==> src/rtl/rmac_pkg.sv <==
`default_nettype none
// ---------------------------------------------------------------------------
// rmac_pkg: shared FSM type and Q12.20 sign-magnitude constants.  Rev 1.0
// ---------------------------------------------------------------------------
package rmac_pkg;

  typedef enum logic [2:0] {
    ST_CLEAR  = 3'd0,
    ST_LOAD   = 3'd1,
    ST_STREAM = 3'd2,
    ST_WAIT   = 3'd3,
    ST_HOLD   = 3'd4
  } rmac_state_e;

  localparam int RMAC_S        = 8;
  localparam int RMAC_N        = 32;
  localparam int RMAC_FRACBITS = 20;

  localparam logic [RMAC_N-1:0] Q_ONE = RMAC_N'(1) << RMAC_FRACBITS;
  localparam int SIGN_BIT = RMAC_N - 1;

endpackage
`default_nettype wire

==> src/rtl/rmac_opbuf.sv <==
`default_nettype none
// ---------------------------------------------------------------------------
// rmac_opbuf: S-entry weight/activation register file, 1 write, 1 comb read.
// Rev 1.0
// ---------------------------------------------------------------------------
module rmac_opbuf #(
  parameter int S = 8,
  parameter int n = 32
) (
  input  logic                 clk,
  input  logic                 we,
  input  logic [$clog2(S)-1:0] waddr,
  input  logic [n-1:0]         wdata_w,
  input  logic [n-1:0]         wdata_x,
  input  logic [$clog2(S)-1:0] raddr,
  output logic [n-1:0]         rdata_w,
  output logic [n-1:0]         rdata_x
);

  // Contents are deliberately unreset: every entry is rewritten before use.
  logic [n-1:0] mem_w_q [S];
  logic [n-1:0] mem_x_q [S];

  always_ff @(posedge clk) begin
    if (we) begin
      mem_w_q[waddr] <= wdata_w;
      mem_x_q[waddr] <= wdata_x;
    end
  end

  assign rdata_w = mem_w_q[raddr];
  assign rdata_x = mem_x_q[raddr];

endmodule
`default_nettype wire

==> src/rtl/rmac_sequencer.sv <==
`default_nettype none
// ---------------------------------------------------------------------------
// rmac_sequencer: buffers S operand pairs, streams them into one rmac lane and
// returns the MAC's registered sum over a valid/ready result port.  Rev 1.0
// ---------------------------------------------------------------------------
module rmac_sequencer
  import rmac_pkg::*;
#(
  parameter int S        = RMAC_S,
  parameter int n        = RMAC_N,
  parameter int intbits  = 12,
  parameter int fracbits = RMAC_FRACBITS
) (
  input  logic         clk,
  input  logic         reset,
  input  logic         ld_valid,
  output logic         ld_ready,
  input  logic [n-1:0] ld_w,
  input  logic [n-1:0] ld_x,
  output logic [n-1:0] mac_w,
  output logic [n-1:0] mac_x,
  output logic         mac_en_s2,
  output logic         mac_local_en,
  output logic         mac_reset,
  input  logic [n-1:0] mac_sum,
  output logic         res_valid,
  input  logic         res_ready,
  output logic [n-1:0] res_data,
  output logic         busy
);

  localparam int            IW       = $clog2(S);
  localparam logic [IW-1:0] IDX_LAST = IW'(S - 1);

  // The MAC latches its sum at a fixed count of 8, so no other length works.
  generate
    if (S != RMAC_S) begin : g_bad_s
      $error("rmac_sequencer: S must equal the MAC accumulation length 8");
    end
    if (intbits + fracbits != n) begin : g_bad_q
      $error("rmac_sequencer: intbits + fracbits must equal n");
    end
  endgenerate

  rmac_state_e   state_q, state_d;
  logic [IW-1:0] idx_q, idx_d;
  logic          wait_q, wait_d;
  logic          res_valid_q, res_valid_d;
  logic [n-1:0]  res_data_q, res_data_d;
  logic          buf_we;
  logic [n-1:0]  buf_rd_w, buf_rd_x;

  rmac_opbuf #(
    .S (S),
    .n (n)
  ) u_opbuf (
    .clk     (clk),
    .we      (buf_we),
    .waddr   (idx_q),
    .wdata_w (ld_w),
    .wdata_x (ld_x),
    .raddr   (idx_q),
    .rdata_w (buf_rd_w),
    .rdata_x (buf_rd_x)
  );

  always_ff @(posedge clk) begin
    if (reset) begin
      state_q     <= ST_CLEAR;
      idx_q       <= '0;
      wait_q      <= 1'b0;
      res_valid_q <= 1'b0;
      res_data_q  <= '0;
    end else begin
      state_q     <= state_d;
      idx_q       <= idx_d;
      wait_q      <= wait_d;
      res_valid_q <= res_valid_d;
      res_data_q  <= res_data_d;
    end
  end

  always_comb begin
    state_d      = state_q;
    idx_d        = idx_q;
    wait_d       = wait_q;
    res_valid_d  = res_valid_q;
    res_data_d   = res_data_q;
    buf_we       = 1'b0;
    ld_ready     = 1'b0;
    mac_w        = '0;
    mac_x        = '0;
    mac_en_s2    = 1'b0;
    mac_local_en = 1'b0;

    case (state_q)
      ST_CLEAR: begin
        idx_d   = '0;
        wait_d  = 1'b0;
        state_d = ST_LOAD;
      end

      ST_LOAD: begin
        // No pair is accepted in a cycle that is about to be reset away.
        ld_ready = !reset;
        buf_we   = ld_valid && ld_ready;
        if (buf_we) begin
          if (idx_q == IDX_LAST) begin
            idx_d   = '0;
            state_d = ST_STREAM;
          end else begin
            idx_d = idx_q + IW'(1);
          end
        end
      end

      ST_STREAM: begin
        mac_w        = buf_rd_w;
        mac_x        = buf_rd_x;
        mac_en_s2    = 1'b1;
        mac_local_en = 1'b1;
        if (idx_q == IDX_LAST) begin
          idx_d   = '0;
          wait_d  = 1'b0;
          state_d = ST_WAIT;
        end else begin
          idx_d = idx_q + IW'(1);
        end
      end

      ST_WAIT: begin
        // Two cycles: MAC psum settles, then MAC registers its ReLU'd sum.
        wait_d = ~wait_q;
        if (wait_q) begin
          res_data_d  = mac_sum;
          res_valid_d = 1'b1;
          state_d     = ST_HOLD;
        end
      end

      ST_HOLD: begin
        if (res_valid_q && res_ready) begin
          res_valid_d = 1'b0;
          state_d     = ST_CLEAR;
        end
      end

      default: begin
        state_d = ST_CLEAR;
      end
    endcase
  end

  assign mac_reset = reset || (state_q == ST_CLEAR);
  assign busy      = (state_q != ST_LOAD);
  assign res_valid = res_valid_q;
  assign res_data  = res_data_q;

endmodule
`default_nettype wire

==> config.mk <==
export PLATFORM = ihp-sg13g2
export DESIGN_NAME = rmac_sequencer
export DESIGN_NICKNAME = d
export VERILOG_FILES = /design/src/rtl/rmac_pkg.sv /design/src/rtl/rmac_opbuf.sv /design/src/rtl/rmac_sequencer.sv
export SDC_FILE = /design/constraint.sdc
export NUM_CORES = 1
export LEC_CHECK = 0
export BUFFER_PORTS_ARGS = -buffer_cell sg13g2_buf_4
export CAP_MARGIN = 0
export CORE_ASPECT_RATIO = 1.4
export CORE_MARGIN = 20
export CORE_UTILIZATION = 30
export DETAILED_ROUTE_END_ITERATION = 6
export PLACE_DENSITY = 0.55
export SYNTH_ARGS = -nofsm -noshare
export SYNTH_HDL_FRONTEND = slang
export SYNTH_SLANG_ARGS = --single-unit
==> constraint.sdc <==
create_clock -name clk -period 1.75 [get_ports clk]
set_input_delay 0.0875 -clock clk [delete_from_list [all_inputs] [get_ports clk]]
set_output_delay 0.0875 -clock clk [all_outputs]
set_load 0.02 [all_outputs]
==> summary.md, run 1 <==
| Metric | Value |
|---|---|
| DR WL/cell | about 34 um |
| First-pass GRT wire length | 137000 um |
| Final hold viol count | 0 |
| Max-fanout violation count | 1 |
| Final nets | around 2800 |
| Syn. warnings | 1 |
| CORE AREA | ~160000 um2 |
| WP depth | 6 |
| Crit path cell chain | nand2b_2 -> nor4_2 -> nand3_1 -> buf_4 -> buf_1 -> mux2_1 |
| Die Y-Extent | 510 um |
| Slew @ Worst Pin | 0.343 ns |
| Pwr dens | 585 nW/um2 |
| Detail Placement HPWL | just under 70000 um |
| Status | finished with violations |
| RSZ-0062 raised after global routing | no |
| Syn Area/Cell | 26.9 um2 |
| CTS root buf | buf_16 |
| Synth-to-layout area growth | 26.2% |
| Setup TNS Final | 0 ns |
| Cell family with most CP delay | simple AND/OR/NAND/NOR gates |
| Critical Path Max Stage Delay | between 0.2 and 0.3 ns |
| # H-tree levels | 4 |
| TritonCTS clock tree | done |
| Hold path depth | 5 |
| Final setup fails | 0 |
| Number of diodes | 0 |
| Crit path launch type | register |
| Worst IR drop on VDD | approximately 0.011 V |
| Share of layout cells above drive strength 1 | 0.162 |
| Vias in the first global route | 17400 |
| Wl on Metal2 | ~52000 um |
| Leakage Power | 6450 nW |
| RD Place Congestion | 0.538 |
| All-Layer GR Usage | 0.0622 |
| Slew Viols, Final | 0 |
| Buf/Inv on CP | 2 |
| Clock transition at path regs | ~0.020 ns |
| Worst Skew | ~0.03 ns |
| I/O Buffers | ~200 |
| Critical Path RT | around 2 ns |
| R2R depth | 6 |
| Worst hold path class | in -> reg |
| Vias per cell | 5.65 |
| Largest net degree at the start of global routing | 17 |
| Number of iterations in the first detailed-routing pass | 4 |
| Worst-skew pair later-pin latency | ~0.36 ns |
| Die Span X | 376 um |
| Crit. End Element | register |
| Sequential element share of the synthesized area | 0.575 |
| Post-route DRC | 0 |
| Tmin final | 1.58 ns |
| Failing checks | fanout limit |
| Via count of the routed design | ~15000 |
| WP data arrival | about 1.8 ns |
| Initial antenna violation count | 0 |
| Grt ovf | 0 |
| Tot Pwr | 34.9 mW |
| # Taps | 0 |
| Synthesized area | 47300 um2 |
| F_max | between 600 and 700 MHz |
| Crit path kind | reg -> reg |
| Synth Register Bits | 555 |
| Ports | 202 |
| Distinct cell type count after synthesis | 31 |
| Cell Rows | 123 |
| Cts bufs inserted | 87 |
| Worst path slowest cell | dfrbpq_1 |
| Metal3 wire length | 40100 um |
| Drt total wl | slightly above 90000 um |
| Max Fanout on Critical Path | 8 |
| Longest Clk Path Bufs | 3 |
| Die area | 191000 um2 |
| Post-DRT Antenna Nets | 0 |
| Max-Cap Viols | 0 |
| Final Cycle Share | 0.903 |
| Clk sinks | 555 |
| DR WL Metal4 | 440 um |
| Slew HR | 0.863 |
| 1st-iter DRT viols | between 400 and 500 |
| Cells after synthesis | 1759 |
| Initial Util | 0.304 |
-- layout by cell type, fill, tap and decap left out, types with 2 or more instances in the layout --
cell type        n
a21o_1           3
a21oi_1         82
a21oi_2         15
a221oi_1         6
a22oi_1          2
and2_1           2
buf_1           87
buf_16          98
buf_2           67
buf_4          228
buf_8           21
dfrbpq_1       552
dfrbpq_2         3
dlygate4sd3_1   98
inv_1           10
mux2_1         514
mux4_1         128
nand2_1        136
nand2b_1        66
nand2b_2         2
nand3_1          5
nand4_1          3
nor2_1          12
nor2b_1          4
nor3_1           2
o21ai_1          5
tiehi          555
-- repair_timing --
item / 4_1_cts / 5_1_grt
endpoints found under the setup margin: 66 / 65
pin swaps: 0 / 2
hold buffers: 98 / 0
setup buffers: 2 / 2
gates resized for setup: 33 / 23
endpoints found under the hold margin: 546 / 0
-- worst paths after layout --
kind	startpoint	endpoint	slack, ns
max reg2reg	state_q[2]	u_opbuf.mem_x_q[1][19]	0.17
min reg2reg	res_data[7]	res_data[7]	0.30
max	state_q[2]	u_opbuf.mem_x_q[1][19]	0.17
min	ld_valid	idx_q[1]	0.13
-- per-stage QoR --
stage | util | cell area (um2) | instances | hold WS [ns] | setup WS (ns)
detailed placement | 0.343 | 53400 | 2516 | 0.262 | -0.0903
floorplan | - | 51300 | 2313 | 0.193 | 0.596
global placement | 0.343 | 53400 | 2516 | 0.260 | -0.0775
CTS | 0.382 | 59600 | 2714 | 0.0639 | 0.00290
finish | 0.383 | 59700 | 2715 | 0.126 | 0.170
global route | 0.383 | 59700 | 2715 | 0.0850 | 0.00809
-- cell usage after synthesis --
| cell | count | share of area |
|---|---|---|
| xnor2_1 | 1 | 0.00031 |
| a22oi_1 | 2 | 0.00046 |
| nand2b_1 | 66 | 0.013 |
| nor3_2 | 1 | 0.00035 |
| buf_4 | 5 | 0.0015 |
| and2_1 | 2 | 0.00038 |
| o21ai_1 | 5 | 0.00096 |
| nor2_1 | 13 | 0.0020 |
| nor3_1 | 2 | 0.00038 |
| buf_8 | 38 | 0.019 |
| inv_1 | 10 | 0.0012 |
| mux2_1 | 514 | 0.20 |
| mux4_1 | 128 | 0.10 |
| and3_1 | 1 | 0.00027 |
| nand4_1 | 3 | 0.00069 |
| or3_1 | 1 | 0.00027 |
| nand3_1 | 5 | 0.00096 |
| nand2b_2 | 2 | 0.00061 |
| nor2b_2 | 1 | 0.00027 |
| buf_1 | 120 | 0.018 |
| buf_16 | 18 | 0.017 |
| or2_1 | 1 | 0.00019 |
| a221oi_1 | 6 | 0.0018 |
| dfrbpq_1 | 555 | 0.57 |
| buf_2 | 16 | 0.0031 |
| a21o_1 | 3 | 0.00081 |
| tiehi | 1 | 0.00015 |
| nand2_1 | 137 | 0.021 |
| a21oi_1 | 97 | 0.019 |
| nor4_2 | 1 | 0.00046 |
| nor2b_1 | 4 | 0.00077 |
-- state kept, by name (all words and copies together), names as in the netlist, named ones only --
| signal | cells |
|---|---|
| idx_q | 3 |
| res_data | 32 |
| res_valid | 1 |
| state_q | 3 |
| u_opbuf.mem_w_q | 256 |
| u_opbuf.mem_x_q | 256 |
| wait_q | 1 |
-- worst min-delay path, delay by kind of cell --
family,cells,cell delay (ns)
buffers and inverters,1,0.07
AND/OR/NAND/NOR,2,0.11
AO/OA/AOI/OAI,2,0.14
-- power by group --
group | internal [mW] | total [mW] | switching [mW]
Clock | 8.12 | 12.1 | 3.99
Combinational | 1.97 | 3.15 | 1.18
Sequential | 19.2 | 19.7 | 0.498
-- kinds of logic after synthesis --
family | after synthesis | synth area share
other cells | 1 | 0.000153
buf+inv | 207 | 0.0604
compound gates | 113 | 0.0227
mux | 642 | 0.300
simple gates | 240 | 0.0413
xor+xnor | 1 | 0.000307
flops | 555 | 0.575
-- metal layers --
metal,track usage,share of wire
Metal2,0.155,0.56
Metal5,0,0
Metal3,0.0992,0.44
Metal4,0.0000220,0.0048
-- area by class of cell --
cell class	instances	area [um2]
tie	555	4030
clock buffer	98	4450
timing repair buffer	501	6640
multi-input combinational	996	17300
inverter	10	54.4
sequential	555	27200
fill	9213	96100
No activity file was read; power rests on OpenSTA's default activity.
==> run 2: changes to the inputs <==
Settings changed: CORE_ASPECT_RATIO 1.4 to not set.
==> summary.md, run 2 (synthesis gave the netlist of run 1 again) <==
| Metric | Value |
|---|---|
| Status | finished with violations |
| Failing checks | fanout limit |
| Max Fanout on Critical Path | 8 |
| WP data arrival | 1.51 ns |
| Slew Viols, Final | 0 |
| FILL cells | around 9200 |
| Clk sinks | between 500 and 600 |
| Post-Place Worst Slack | 0.0143 ns |
| Setup TNS Final | 0 ns |
| Worst Hold Margin | 0.0909 ns |
| Final setup fails | 0 |
| Pwr dens | between 500 and 600 nW/um2 |
| Slew HR | 0.874 |
| Cts bufs inserted | 87 |
| # H-tree levels | 4 |
| Die area | 191000 um2 |
| Post-DRT Antenna Nets | 0 |
| Vias per cell | 5.59 |
| Final nets | 2815 |
| Crit path kind | reg -> out |
| Final Worst Setup Slack | 0.157 ns |
| Ports | 202 |
| Crit path cell chain | buf_4 -> nor2_2 -> nand2_2 -> buf_4 -> buf_8 -> buf_4 -> buf_4 -> a21oi_1 -> buf_4 |
| Largest net degree at the start of global routing | 17 |
| Via count of the routed design | ~15000 |
| Crit. End Element | output pin |
| First-pass GRT wire length | 132000 um |
| RSZ-0062 raised after global routing | yes |
| Die Y-Extent | about 440 um |
| 1st-iter DRT viols | 545 |
| Drt total wl | about 90000 um |
| Initial antenna violation count | 0 |
| Initial Util | 0.303 |
| Critical Path Max Stage Delay | 0.22 ns |
| Worst hold path class | in -> reg |
| Max-Cap Viols | 0 |
| Tmin final | between 1.5 and 2 ns |
| Crit path launch type | register |
| Final Cycle Share | 0.910 |
| Finished Cell Area | 59800 um2 |
| Share of layout cells above drive strength 1 | 0.161 |
| Leakage Power | 6460 nW |
| Clock transition at path regs | 0.03 ns |
| TritonCTS clock tree | done |
| Grt ovf | 0 |
| Final hold viol count | 0 |
| DR WL/cell | between 30 and 40 um |
| Slew @ Worst Pin | ~0.32 ns |
| Number of diodes | 0 |
| Critical Path RT | 1.66 ns |
| Cell mode on critical path | buf_4 |
| Worst IR drop on VDD | ~0.011 V |
| All-Layer GR Usage | 0.0599 |
| Die Span X | 437 um |
| Longest Clk Path Bufs | 3 |
| RD Place Congestion | 0.515 |
| Max-fanout violation count | 1 |
| Most common cell after layout, fill and taps aside | tiehi |
| Synth-to-layout area growth | 26.5% |
| Post-route DRC | 0 |
| Worst path slowest cell | dfrbpq_2 |
| Worst Skew | 0.00972 ns |
| Area post-placement | 53400 um2 |
| Worst-skew pair later-pin latency | 0.34 ns |
| Commonest cells after routing, fill and taps aside | tiehi, dfrbpq_1, mux2_1, buf_4, nand2_1 |
| Number of iterations in the first detailed-routing pass | 4 |
| Detail Placement HPWL | 66100 um |
| Cell Rows | ~100 |
| CORE AREA | 156000 um2 |
| CTS root buf | buf_16 |
| # Taps | 0 |
| Vias in the first global route | roughly 17000 |
| I/O Buffers | 201 |
| F_max | 628 MHz |
==> run 2: changes by cell type in the layout (fill, tap and decap cells not counted), sizes merged <==
cell / previous run / this run
buf: 501 / 510
==> run 2: area by class of cell <==
type | instances | area, um2 | share of cell area
clock buffer | 98 | 4450 | 0.0743
tie | 555 | 4030 | 0.0673
sequential | 555 | 27200 | 0.455
timing repair buffer | 510 | 6750 | 0.113
inverter | 10 | 54.4 | 0.000910
multi-input combinational | 996 | 17400 | 0.290
==> run 2: critical path: cells and delay by family (launching register included) <==
kind | cells | cell delay (ns)
buf+inv | 6 | 0.66
compound gates | 1 | 0.11
simple gates | 2 | 0.17
flops | 1 | 0.22
==> run 2: metrics by stage <==
step | power [mW] | cells | utilization
after global routing | 35.9 | 2724 | 0.384
after global placement | 22.7 | 2523 | 0.343
after floorplan | 22.0 | 2313 | -
after detailed placement | 22.7 | 2523 | 0.343
after CTS | 35.1 | 2719 | 0.382
final | 34.9 | 2724 | 0.384
==> run 2: worst paths after layout <==
check / from / to / slack [ns] / depth (start not counted)
setup / recovery: state_q[0] / mac_x[12] / 0.16 / 9
hold / removal: ld_valid / idx_q[2] / 0.09 / 5
setup reg to reg: state_q[1] / u_opbuf.mem_x_q[2][19] / 0.22 / 7
hold reg to reg: res_data[17] / res_data[17] / 0.30 / 2
==> run 2: what timing repair did <==
item	in CTS	in global routing
setup buffers	0	5
endpoints found under the setup margin	61	291
gates resized for setup	25	43
hold endpoints to repair	552	0
pin swaps	0	4
hold buffers	98	0
==> run 2: per-layer routing <==
metal / share of wire / vias up / wire (um) / global-route usage
Metal3: 0.47 / 61 / 41700 / 0.104
Metal1: - / 8253 / - / -
Metal4: 0.0035 / 0 / 308 / 0
Metal5: 0 / - / 0 / 0
Metal2: 0.53 / 6926 / 46900 / 0.138
==> run 2: where the power goes <==
part	internal, mW	switching (mW)
combinational	1.96	1.16
clock	8.12	3.98
sequential	19.2	0.491
==> run 3: changes to the inputs <==
Clock period 1.75 ns to 2.05 ns, I/O delays scaled along.
==> summary.md, run 3 (synthesis gave the netlist of run 1 again) <==
| Metric | Value |
|---|---|
| Vias in the first global route | 17400 |
| # Taps | 0 |
| DR WL/cell | 32.9 um |
| Longest Clk Path Bufs | 3 |
| Slew Viols, Final | 0 |
| Final nets | 2809 |
| Slew HR | 0.845 |
| Synth-to-layout area growth | 25.5% |
| RD Place Congestion | roughly 0.51 |
| Worst IR drop on VDD | approximately 0.012 V |
| Critical Path RT | 1.95 ns |
| Crit path kind | reg -> out |
| WP data arrival | 1.68 ns |
| Die Span X | around 440 um |
| Worst-skew pair later-pin latency | 0.35 ns |
| F_max | 560 MHz |
| Die area | 191000 um2 |
| TritonCTS clock tree | done |
| Final Worst Setup Slack | about 0.26 ns |
| Tmin final | 1.79 ns |
| Largest net degree at the start of global routing | 17 |
| Detail Placement HPWL | 67100 um |
| Max Fanout on Critical Path | 8 |
| First-pass GRT wire length | between 100000 and 150000 um |
| All-Layer GR Usage | 0.0607 |
| Max-fanout violation count | 1 |
| Die Y-Extent | 437 um |
| Post-route DRC | 0 |
| Post-Place Worst Slack | 0.269 ns |
| Final hold viol count | 0 |
| Max-Cap Viols | 0 |
| Post-DRT Antenna Nets | 0 |
| Share of layout cells above drive strength 1 | 0.138 |
| 1st-iter DRT viols | approximately 500 |
| Tot Pwr | slightly below 30 mW |
| CTS root buf | buf_16 |
| Number of iterations in the first detailed-routing pass | 4 |
| Clock transition at path regs | about 0.020 ns |
| Commonest cells after routing, fill and taps aside | tiehi, dfrbpq_1, mux2_1, buf_4, buf_1 |
| Worst Hold Margin | 0.126 ns |
| Crit. End Element | output pin |
| I/O Buffers | 201 |
| Crit path launch type | register |
| Worst hold path class | in -> reg |
| Number of diodes | 0 |
| Slew @ Worst Pin | slightly below 0.4 ns |
| Grt ovf | 0 |
| Status | finished with violations |
| Ports | 202 |
| Cell Rows | 104 |
| Pwr dens | 501 nW/um2 |
| # H-tree levels | 4 |
| Final setup fails | 0 |
| Initial antenna violation count | 0 |
| Clk sinks | 555 |
| Vias per cell | 5.59 |
| RSZ-0062 raised after global routing | yes |
| Failing checks | fanout limit |
| Initial Util | 0.303 |
| CORE AREA | about 160000 um2 |
| Most common cell after layout, fill and taps aside | tiehi |
| Postcts setup bufs | 0 |
| Drt total wl | 89400 um |
| Worst Skew | 0.0196 ns |
| Reg-to-reg slack, setup | 0.37 ns |
| Cts bufs inserted | 87 |
| Final Cycle Share | 0.871 |
| Via count of the routed design | approximately 15000 |
| Leakage Power | 6470 nW |
## run 3: cell types whose count changed in the layout (fill, tap and decap cells not counted), moves of 9 or more
cell     change
buf_2       -13
buf_1       +36
buf_4       -20
a21oi_2     -19
buf_8        -9
a21oi_1     +19
## run 3: power breakdown
part	switching, mW	total [mW]	internal [mW]
combinational	0.954	2.61	1.65
sequential	0.437	16.8	16.4
clock	3.39	10.3	6.93
total	4.79	29.8	25.0
## run 3: final timing paths
check | start | to | depth (start not counted)
max reg2reg | state_q[0] | u_opbuf.mem_x_q[7][26] | 6
min reg2reg | res_data[16] | res_data[16] | 2
min | ld_valid | idx_q[1] | 5
max | state_q[2] | mac_x[31] | 7
## run 3: final cells by class
cell class / instances / area [um2]
Fill cell: 9250 / 96500
Sequential cell: 555 / 27200
Multi-Input combinational cell: 996 / 17200
Timing Repair Buffer: 504 / 6390
Clock buffer: 98 / 4450
Tie cell: 555 / 4030
Inverter: 10 / 54.4
## run 3: stage by stage
stage / std cells / TNS (ns) / util / cell area (um2)
4_1_cts: 2718 / 0 / 0.381 / 59300
3_5_place_dp: 2522 / 0 / 0.342 / 53300
6_report: 2718 / 0 / 0.381 / 59400
3_3_place_gp: 2522 / 0 / 0.342 / 53300
2_1_floorplan: 2313 / 0 / - / 51300
5_1_grt: 2718 / -0.0892 / 0.381 / 59400
## run 3: per-layer routing
layer   wire length, um  GRT usage  part of all wire  up-vias
Metal1                -          -                 -     8226
Metal5                0          0                 0        -
Metal3            41900      0.105              0.47       63
Metal4              553          0            0.0062        0
Metal2            47000      0.141              0.53     6892
## run 3: repair_timing
action / in CTS / in global routing
gates resized for setup: 0 / 5
hold buffers: 98 / 0
endpoints found under the setup margin: 0 / 38
hold endpoints to repair: 547 / 0
## run 3: critical path, cell delays in order, from the launching register on
cell,delay (ns)
dfrbpq_1,0.24
buf_1,0.16
nor2_1,0.13
nand2_2,0.13
buf_4,0.16
buf_1,0.18
a21oi_1,0.20
buf_4,0.16
